<file path="src/rtl/montgomery_convert.sv">
// Montgomery-form converter: issues {R2 or 1, x} requests to the shared multiplier and
// re-attaches caller ctl/dir/err to the in-order results via a credit-limited tag FIFO.
module montgomery_convert #(
  parameter int                  DAT_BITS = 256,
  parameter int                  CTL_BITS = 8,
  parameter int                  MAX_OUT  = 8,
  parameter logic [DAT_BITS-1:0] P        = 256'h30644e72e131a029b85045b68181585d97816a916871ca8d3c208c16d87cfd47,
  parameter logic [DAT_BITS-1:0] R2       = 256'h06d89f71cab8351f47ab1eff0a417ff6b5e71911d44501fbf32cfc5b538afa89
) (
  input  logic                  i_clk,
  input  logic                  i_rst_n,
  input  logic                  i_val,
  input  logic [DAT_BITS-1:0]   i_dat,
  input  logic                  i_dir,
  input  logic [CTL_BITS-1:0]   i_ctl,
  output logic                  o_rdy,
  output logic                  o_mul_val,
  output logic [2*DAT_BITS-1:0] o_mul_dat,
  output logic [CTL_BITS-1:0]   o_mul_ctl,
  input  logic                  i_mul_rdy,
  input  logic                  i_res_val,
  input  logic [DAT_BITS-1:0]   i_res_dat,
  input  logic [CTL_BITS-1:0]   i_res_ctl,
  output logic                  o_res_rdy,
  output logic                  o_val,
  output logic [DAT_BITS-1:0]   o_dat,
  output logic [CTL_BITS-1:0]   o_ctl,
  output logic                  o_dir,
  output logic                  o_err,
  input  logic                  i_rdy
);

  localparam int PTR_BITS = (MAX_OUT > 1) ? $clog2(MAX_OUT) : 1;
  localparam int CNT_BITS = PTR_BITS + 1;
  localparam int CTX_BITS = CTL_BITS + 2;

  logic [PTR_BITS-1:0] wr_ptr_reg;
  logic [PTR_BITS-1:0] rd_ptr_reg;
  logic [CNT_BITS-1:0] cnt_reg;
  logic [CNT_BITS-1:0] cnt_next;
  logic [CTX_BITS-1:0] ctx_mem [MAX_OUT];
  logic [CTX_BITS-1:0] ctx_rd;

  logic accept;
  logic deliver;
  logic res_fire;
  logic res_ok;
  logic res_bad;
  logic pending;
  logic tag_mismatch;

  assign o_rdy     = (cnt_reg < CNT_BITS'(MAX_OUT)) && (!o_mul_val || i_mul_rdy);
  assign o_res_rdy = !o_val || i_rdy;

  assign accept   = i_val && o_rdy;
  assign deliver  = o_val && i_rdy;
  assign res_fire = i_res_val && o_res_rdy;

  // cnt also covers the result sitting in the output register, so a response is only
  // legitimate while some slot beyond that one is still waiting on the multiplier.
  assign pending      = (cnt_reg != CNT_BITS'(o_val));
  assign res_ok       = res_fire && pending;
  assign res_bad      = res_fire && !pending;
  assign ctx_rd       = ctx_mem[rd_ptr_reg];
  assign tag_mismatch = (i_res_ctl[PTR_BITS-1:0] != rd_ptr_reg);

  always_ff @(posedge i_clk) begin
    if (accept) begin
      ctx_mem[wr_ptr_reg] <= {i_ctl, i_dir, (i_dat >= P)};
    end
  end

  always_comb begin
    cnt_next = cnt_reg;
    case ({accept, deliver})
      2'b10:   cnt_next = cnt_reg + 1'b1;
      2'b01:   cnt_next = cnt_reg - 1'b1;
      default: cnt_next = cnt_reg;
    endcase
  end

  always_ff @(posedge i_clk or negedge i_rst_n) begin
    if (!i_rst_n) begin
      wr_ptr_reg <= '0;
      rd_ptr_reg <= '0;
      cnt_reg    <= '0;
    end else begin
      cnt_reg <= cnt_next;
      if (accept) wr_ptr_reg <= wr_ptr_reg + 1'b1;
      if (res_ok) rd_ptr_reg <= rd_ptr_reg + 1'b1;
    end
  end

  // Request register holds steady under multiplier backpressure; o_rdy guarantees an
  // accept never overwrites a request that has not been taken.
  always_ff @(posedge i_clk or negedge i_rst_n) begin
    if (!i_rst_n) begin
      o_mul_val <= 1'b0;
      o_mul_dat <= '0;
      o_mul_ctl <= '0;
    end else if (accept) begin
      o_mul_val <= 1'b1;
      o_mul_dat <= {(i_dir ? DAT_BITS'(1) : R2), i_dat};
      o_mul_ctl <= CTL_BITS'(wr_ptr_reg);
    end else if (i_mul_rdy) begin
      o_mul_val <= 1'b0;
    end
  end

  always_ff @(posedge i_clk or negedge i_rst_n) begin
    if (!i_rst_n) begin
      o_val <= 1'b0;
      o_dat <= '0;
      o_ctl <= '0;
      o_dir <= 1'b0;
      o_err <= 1'b0;
    end else if (res_ok) begin
      o_val <= 1'b1;
      o_dat <= i_res_dat;
      o_ctl <= ctx_rd[CTX_BITS-1:2];
      o_dir <= ctx_rd[1];
      o_err <= ctx_rd[0] || tag_mismatch;
    end else if (res_bad) begin
      // Stray response: dropped, flagged with a one-cycle o_err pulse.
      o_val <= 1'b0;
      o_err <= 1'b1;
    end else if (o_res_rdy) begin
      o_val <= 1'b0;
      o_err <= 1'b0;
    end
  end

endmodule

</file>
<file path="config.mk">
export PLATFORM = asap7
export DESIGN_NAME = montgomery_convert
export DESIGN_NICKNAME = d
export VERILOG_FILES = /design/src/rtl/montgomery_convert.sv
export SDC_FILE = /design/constraint.sdc
export NUM_CORES = 1
export LEC_CHECK = 0
export BUFFER_PORTS_ARGS = -buffer_cell BUFx2_ASAP7_75t_R
export CAP_MARGIN = 10
export CORE_AREA = 1.5 1.5 44.4 44.6
export CORNER = TC
export DETAILED_ROUTE_END_ITERATION = 8
export DIE_AREA = 0 0 45.9 46.1
export PLACE_DENSITY = 0.45
export SLEW_MARGIN = 20
export SYNTH_ARGS = -nofsm -noshare
export SYNTH_HDL_FRONTEND = slang
export SYNTH_SLANG_ARGS = --single-unit
</file>
<file path="constraint.sdc">
# times in ps, capacitances in fF
create_clock -name i_clk -period 810 [get_ports i_clk]
set_input_delay 0 -clock i_clk [delete_from_list [all_inputs] [get_ports i_clk]]
set_output_delay 0 -clock i_clk [all_outputs]
set_load 1 [all_outputs]
</file>
==> impl_metrics.toml, run 1 <==
[status]
status = "finished, violations left"
violations = "hold timing"

[final_layout]
antenna_cells = 0
finalCoreUtilization_pct = 39.10
syn_to_final_growth_pct = 66.99
largest_reg_flops = 258
fill_cells = 9398
reg_top3 = "o_mul_dat (258), o_dat (256), ctx_mem (80)"
nets = 7555
final_area_um2 = 719.7
drive_gt1_share_pct = 56.85
regMostFlops = "o_mul_dat"
final_cell_count_no_fill = 7446

[detailed_routing]
first_iter_violations = 719
vias = 45318
finalWirelength_mm = 18.26
detail_route.wl_per_cell_um = 2.452
drc = 0
drtPass1Iterations = 4
drt-vias-per-instance = 6.086
drtAntennaViolNets = 0

[grt]
grt_pass1_wl_mm = 23.74
overflow = 0
grt_max_degree = 102
track_usage_pct = 9.281
grt_pass1_vias = 35634

[place]
routabilityCongestion = 0.5939
placedCellCount = 5092
dpl_cell_area_um2 = 530.7
dp.final_hpwl_mm = 12.99
port-buffer-count = 1196
post-place-ws_ps = 339.3

[critical_path]
slowest_delay_ps = 102
cp.arrival_ps = 561
cp.required_ps = 882
crit_path_end_kind = "flip-flop"
critPathKind = "flip-flop to flip-flop"
worstPathMaxFanout = 91
path_cells = "OA21x2, NAND2x1, BUFx3, BUFx6f, AO21x1, BUFx2"
cp-start-kind = "flip-flop"
crit_slowest_cell = "NAND2x1"

[min_path]
hold_path.class = "input pin to flip-flop"

[clock_tree]
cts_num_sinks = 619
clock_path_buffers = 3
clkTransAtPathRegs_ps = 17
cts_setup_buffers = 0
cts.root.buffer_cell = "BUFx16f"
htreeDepth = 2
cts_made_buffers = 40
hold_buffers = 1036
cts_tree = "built"
clk_latency_ps = 90

[yosys]
synthFlopType = "DFFASRHQNx1"
syn_area_um2 = 431.0
syn_inst = 3243
synthArstFlopShare_pct = 87.08
yosys.cell_types.count = 39
ys_seq_area_share_pct = 52.82
ys_top_cells_by_area = "DFFASRHQNx1 47%, AO21x1 12%, BUFx2 7.4%, INVx1 6.3%, AND2x2 6.1%"
synth_seq_cells = 619
avgSynthCellArea_um2 = 0.1329
synth_top_cell_area_share_pct = 47.41
yosys_warnings = 1
yosysTopAreaCell = "DFFASRHQNx1"

[die]
fp-row-count = 159
design.die.area_um2 = 2116
die_h_um = 46.10
die_width_um = 45.90
core_um2 = 1841
initial_utilization_pct = 23.42
ioPinCount = 1325

[timing]
fin_setup_tns_ps = 0
fmax_mhz = 2045
hold_viol = 45
worstMarginPinSlew_ps = 238.6
rsz0062_at_grt = "no"
fin_worst_skew_ps = 8.554
fin_crit_sh_pct = 60.37
setup_ws_ps = 321.0
setup_violations = 0
whs_ps = -16.17
slew_violations = 0
maxSlewHeadroom_pct = 25.43
period_minus_slack_ps = 489.0

[job]
cap_violations = 0

[pwr]
powerDensity_nw_per_um2 = 6547
power.total_mw = 4.712
power_leakage_nw = 549.3
vdd_ir_drop_max_mv = 3.680
==> cell usage in the layout, fill, tap and decap left out, types with 40 or more instances in the layout <==
| cell type | count |
|---|---|
| NAND2x1 | 95 |
| AND3x1 | 287 |
| OA211x2 | 43 |
| OA21x2 | 41 |
| DFFASRHQNx1 | 539 |
| BUFx2 | 3475 |
| BUFx24 | 40 |
| DFFHQNx1 | 80 |
| INVx1 | 623 |
| TIELOx1 | 123 |
| TIEHIx1 | 539 |
| AO21x1 | 591 |
| AND2x2 | 299 |
==> kinds of logic after synthesis <==
logic type               synth area share, %
XOR/XNOR                              0.3349
other                                0.02030
AO/OA/AOI/OAI                          15.48
AND/OR/NAND/NOR                        17.51
flip-flops                             52.82
adder cells (fa/ha/maj)              0.09472
buffers and inverters                  13.74
==> metal layers <==
layer	vias to the layer above	GRT usage (%)	wire length, um
M3	3327	17.98	8559
M7	-	0	0
M5	10	2.965	977
M1	16853	-	-
M2	24288	18.47	6099
M6	0	0	0
M4	840	6.366	2624
==> critical path, delay by kind of cell (launching register included) <==
family          cells  cell delay (ps)
flops               1               72
compound gates      2               93
buf+inv             3              130
simple gates        1              102
==> synthesized netlist by cell type, types with 3 or more instances <==
master / count
BUFx2: 436
AND4x1: 26
OR5x1: 8
AND3x1: 287
OR2x2: 16
OR4x1: 17
NOR3x1: 5
AO22x1: 6
INVx1: 624
DFFHQNx1: 80
DFFASRHQNx1: 539
NOR2x1: 35
AND2x2: 299
OA211x2: 43
XNOR2x2: 9
AO21x1: 591
OAI21x1: 3
NAND2x1: 95
AND5x1: 13
AO221x1: 4
OA31x2: 10
OA21x2: 41
OR3x1: 35
==> final timing paths <==
check	from	end	slack [ps]	depth (start not counted)
min in group asynchronous	i_rst_n	o_dat[165]	0.7	5
max	cnt_reg[3]	o_mul_dat[62]	321	6
max in group asynchronous	i_rst_n	o_dat[148]	668	7
max reg2reg	cnt_reg[3]	o_mul_dat[62]	321	6
min reg2reg	ctx_mem[2][8]	ctx_mem[2][8]	68	2
min	i_res_dat[153]	o_dat[153]	-16	5
==> power by group <==
group,switching [mW],internal [mW],total [mW]
Clock,0.358,0.565,0.923
Sequential,0.136,1.35,1.49
Combinational,1.03,1.27,2.30
==> final cells by class <==
cell class | count | area (um^2) | share of cell area [%]
Inverter | 624 | 27.32 | 3.796
Multi-Input combinational cell | 1561 | 144.0 | 20.01
Tap cell | 398 | 11.61 | 1.613
Timing Repair Buffer | 3510 | 258.4 | 35.91
Clock inverter | 14 | 1.487 | 0.2066
Sequential cell | 619 | 227.7 | 31.63
Tie cell | 662 | 28.96 | 4.023
Clock buffer | 58 | 20.24 | 2.812
No activity file was read; power rests on OpenSTA's default activity.
==> inputs of run 2 (changes only) <==
- clock period: 810 -> 500 ps (I/O delays scaled with it)
==> run 2 against run 1 <==
Against the previous run: the run still ends with hold timing unresolved; sequential power rose by 61%; register-to-register slack got worse by 230 ps; combinational power rose by 63%; via count rose by 0.93%; critical path type unchanged; hold slack improved by 1.1 ps; first-iteration DRC count rose by 21%; clock power rose by 57%; flip-flop and latch count did not move; routed wire length rose by 1.1%.
==> impl_metrics.toml, run 2 (synthesized netlist as in run 1, its figures left out) <==
[status]
status = "finished, violations left"
violations = "hold timing"

[detailed_routing]
wl_m3_mm = 8.698
vias = 45738
drt-vias-per-instance = 6.127
drtAntennaViolNets = 0
wl_m4_mm = 2.614
first_iter_violations = 869
drtPass1Iterations = 4
drc = 0
detail_route.wl_per_cell_um = 2.473
m2_length_mm = 6.151
finalWirelength_mm = 18.46

[timing]
period_minus_slack_ps = 406.1
whs_ps = -15.12
fin_crit_sh_pct = 81.23
fin_setup_tns_ps = 0
rsz0062_at_grt = "no"
setup_ws_ps = 93.86
slew_violations = 0
setup_violations = 0
worstMarginPinSlew_ps = 258.3
fin_worst_skew_ps = 10.34
maxSlewHeadroom_pct = 19.28
hold_viol = 39
fmax_mhz = 2462

[clock_tree]
clock_path_buffers = 3
htreeDepth = 2
cts_made_buffers = 39
cts.root.buffer_cell = "BUFx16f"
clkTransAtPathRegs_ps = 15
cts_num_sinks = 619
cts_tree = "built"
clk_latency_ps = 91

[final_layout]
nets = 7573
largest_reg_flops = 258
register_area_um2 = 227.7
final_cell_count_no_fill = 7465
antenna_cells = 0
reg_top3 = "o_mul_dat (258), o_dat (256), ctx_mem (80)"
syn_to_final_growth_pct = 67.24
final_cell_mix = "3,482 x BUFx2, 623 x INVx1, 591 x AO21x1"
drive_gt1_share_pct = 56.97
multi_input_area_um2 = 144.0
regMostFlops = "o_mul_dat"
fill_cells = 9181
layout_commonest_cell = "BUFx2"

[pwr]
power_leakage_nw = 550.8
powerDensity_nw_per_um2 = 10530
power.total_mw = 7.587
vdd_ir_drop_max_mv = 5.312

[grt]
overflow = 0
grt_pass1_wl_mm = 23.83
track_usage_pct = 9.333
grt_max_degree = 116
grt_pass1_vias = 35434

[critical_path]
cp.required_ps = 568
r2r.worst_path.cells = 7
crit_path_end_kind = "flip-flop"
r2r_slack_ps = 94
cp.arrival_ps = 474
worstPathMaxFanout = 89
r2r_end = "o_dat[171]"
critPathLaunch = "cnt_reg[0]"
cp-start-kind = "flip-flop"
worstReg2RegStart = "cnt_reg[0]"
critPathKind = "flip-flop to flip-flop"

[place]
routabilityCongestion = 0.5970
port-buffer-count = 1196
post-place-ws_ps = 106.3
placedCellCount = 5106
dp.final_hpwl_mm = 12.96

[min_path]
holdCritStartpoint = "i_res_dat[124]"
whs_path_depth = 5
hold_path.class = "input pin to flip-flop"
holdPathEnd = "o_dat[124]"

[die]
core_um2 = 1841
die_h_um = 46.10
die_width_um = 45.90
fp-row-count = 159
design.die.area_um2 = 2116
ioPinCount = 1325
initial_utilization_pct = 23.42

[job]
cap_violations = 0
-- run 2: worst max-delay path by stage --
stage	end	slack (ps)	cells past startpoint
floorplan	o_mul_dat[505]	34	2
global placement	ctx_mem[1][0]	107	8
detailed placement	ctx_mem[7][0]	106	8
CTS	o_dat[123]	103	7
global route	o_dat[171]	74	7
finish	o_dat[171]	94	7
-- run 2: power by group --
group | internal [mW] | switching (mW)
clock network | 0.868 | 0.582
registers | 2.19 | 0.211
logic | 2.05 | 1.69
total | 5.11 | 2.48
-- run 2: metal layers --
layer	vias up	track usage, %	part of all wire, %
M1	16890	-	-
M2	24348	18.95	33
M3	3639	18.19	47
M4	857	5.853	14
M5	4	2.974	5.4
M6	0	0	0
M7	-	0	0
-- run 2: layout make-up --
cell class	instances	share of cell area [%]
clock buffers	59	2.682
clock inverters	13	0.2043
inverters	624	3.791
repair buffers	3529	36.13
flip-flops and latches	619	31.58
tie cells	662	4.017
multi-input cells	1561	19.98
well taps	398	1.610
-- run 2: timing repair --
| action | CTS | global route |
|---|---|---|
| hold endpoints to repair | 708 | 536 |
| setup buffers | 0 | 0 |
| hold buffers | 1037 | 1246 |
-- run 2: worst max-delay path, stage by stage (launching register included) --
cell and delay [ps]:
DFFASRHQNx1 70, XNOR2x2 36, AND4x1 39, OR3x1 45, BUFx6f 40, AND2x2 47
AO21x1 17, BUFx2 19
-- run 2: metrics by stage --
stage               utilization [%]  hold WS (ps)  area, um^2
floorplan                         -        -21.16       459.9
global placement              28.90         18.71       532.0
detailed placement            28.90         18.93       532.0
CTS                           34.14        -72.46       628.5
global route                  39.16        -21.03       720.8
finish                        39.16        -15.12       720.8
==> inputs of run 3 (changes only) <==
- CORE_AREA: 1.5 1.5 44.4 44.6 -> 1.5 1.5 44 44.2
- DIE_AREA: 0 0 45.9 46.1 -> 0 0 45.5 45.7
- PLACE_DENSITY: 0.45 -> 0.47
- clock period: 500 -> 330 ps (I/O delays scaled with it)
==> run 3 against run 2 <==
Against the previous run: critical path type unchanged; routed wire length is 1.5% higher; final cell count is 0.87% higher; the run ends with hold timing, setup timing unresolved; clock skew is 0.24 ps lower; flip-flop and latch count stayed put; critical path depth is 1 lower; die area is 1.7% lower.
==> impl_metrics.toml, run 3 (synthesized netlist as in run 1, its figures left out) <==
[timing]
setup_violations = 12
hold_viol = 228
fin_worst_skew_ps = 10.10
rsz0062_at_grt = "yes"
period_minus_slack_ps = 347.6
worstMarginPinSlew_ps = 238.9
fin_setup_tns_ps = -45.34
setup_ws_ps = -17.62
fmax_mhz = 2877
fin_crit_sh_pct = 105.3
whs_ps = -49.40
slew_violations = 0
maxSlewHeadroom_pct = 25.35

[final_layout]
register_area_um2 = 227.7
drive_gt1_share_pct = 57.41
regMostFlops = "o_mul_dat"
fill_cells = 8835
final_cell_mix = "3,492 x BUFx2, 623 x INVx1, 591 x AO21x1"
syn_to_final_growth_pct = 68.42
layout_commonest_cell = "BUFx2"
multi_input_area_um2 = 144.2
largest_reg_flops = 258
nets = 7642
antenna_cells = 0
reg_top3 = "o_mul_dat (258), o_dat (256), ctx_mem (80)"

[critical_path]
cp-start-kind = "flip-flop"
critPathKind = "flip-flop to flip-flop"
cp.arrival_ps = 437
worstPathMaxFanout = 74
cp.required_ps = 420
worstReg2RegStart = "rd_ptr_reg[0]"
r2r.worst_path.cells = 6
r2r_end = "o_err"
r2r_slack_ps = -18
crit_path_end_kind = "flip-flop"

[grt]
grt_pass1_wl_mm = 23.94
overflow = 0
track_usage_pct = 9.433
grt_pass1_vias = 35410
grt_max_degree = 102

[detailed_routing]
drc = 0
detail_route.wl_per_cell_um = 2.489
drt-vias-per-instance = 6.212
drtPass1Iterations = 4
drtAntennaViolNets = 0
finalWirelength_mm = 18.74
first_iter_violations = 737
vias = 46776

[min_path]
holdPathEnd = "o_dat[226]"
hold_path.class = "input pin to flip-flop"
holdCritStartpoint = "i_res_dat[226]"
whs_path_depth = 4

[place]
routabilityCongestion = 0.5903
post-place-ws_ps = -36.47
port-buffer-count = 1196
dp.final_hpwl_mm = 13.13

[clock_tree]
cts_num_sinks = 619
clkTransAtPathRegs_ps = 18
htreeDepth = 2
clock_path_buffers = 3
cts_tree = "built"
cts_made_buffers = 40
clk_latency_ps = 104
cts.root.buffer_cell = "BUFx8"

[die]
die_width_um = 45.50
die_h_um = 45.70
initial_utilization_pct = 23.96
ioPinCount = 1325
fp-row-count = 157
core_um2 = 1799
design.die.area_um2 = 2079

[status]
status = "finished, violations left"
violations = "hold timing, setup timing"

[job]
cap_violations = 0

[pwr]
vdd_ir_drop_max_mv = 6.676
power_leakage_nw = 553.8
powerDensity_nw_per_um2 = 15050
==> run 3: critical path, stage by stage, from the launching register on <==
cell and delay, ps:
DFFASRHQNx1 78, BUFx10 43, XNOR2x2 59, OR4x1 38, AND3x1 18, BUFx2 18, AO21x1 22
==> run 3: per-stage QoR <==
stage | hold slack (ps) | utilization, % | area (um^2) | std cells | power (mW)
global placement | 13.99 | 29.90 | 537.9 | 5143 | 8.175
CTS | -83.17 | 35.14 | 632.3 | 6267 | 10.50
global route | -58.01 | 40.35 | 725.9 | 7530 | 11.33
finish | -49.40 | 40.35 | 725.9 | 7530 | 10.92
floorplan | -21.16 | - | 460.3 | 3903 | 6.702
detailed placement | 13.88 | 29.90 | 537.9 | 5143 | 8.180
==> run 3: worst max-delay path by stage <==
stage,from,to,slack (ps)
floorplan,o_mul_val,cnt_reg[3],-7
global placement,i_dat[247],ctx_mem[7][0],-35
detailed placement,i_dat[247],ctx_mem[2][0],-36
CTS,cnt_reg[3],o_mul_dat[35],4
global route,o_mul_val,o_mul_dat[237],-6
finish,rd_ptr_reg[0],o_err,-18
==> run 3: final cells by class <==
cell class	instances	area share [%]
clock buffers	60	2.055
clock inverters	14	0.3635
repair inverters	2	0.01808
inverters	624	3.768
well taps	393	1.579
multi-input cells	1561	19.86
repair buffers	3595	37.01
tie cells	662	3.989
flip-flops and latches	619	31.36
==> run 3: per-layer routing <==
| layer | global-route usage [%] | up-vias | wire [um] |
|---|---|---|---|
| M1 | - | 17029 | - |
| M2 | 20.20 | 24836 | 6181 |
| M3 | 17.93 | 4036 | 8650 |
| M4 | 5.285 | 865 | 2842 |
| M5 | 3.167 | 8 | 1061 |
| M6 | 0 | 2 | 3 |
| M7 | 0 | - | 0 |
==> run 3: repair_timing <==
action	in CTS	in global routing
hold endpoints to repair	1157	611
pin swaps	0	29
endpoints found under the setup margin	90	255
setup buffers	1	5
hold buffers	1048	1257
gates cloned	1	1
==> run 3: report_power, final <==
group	total, mW	switching [mW]	internal, mW
Sequential	3.63	0.312	3.32
Clock	1.87	0.897	0.969
Combinational	5.43	2.53	2.90
Total	10.9	3.73	7.19
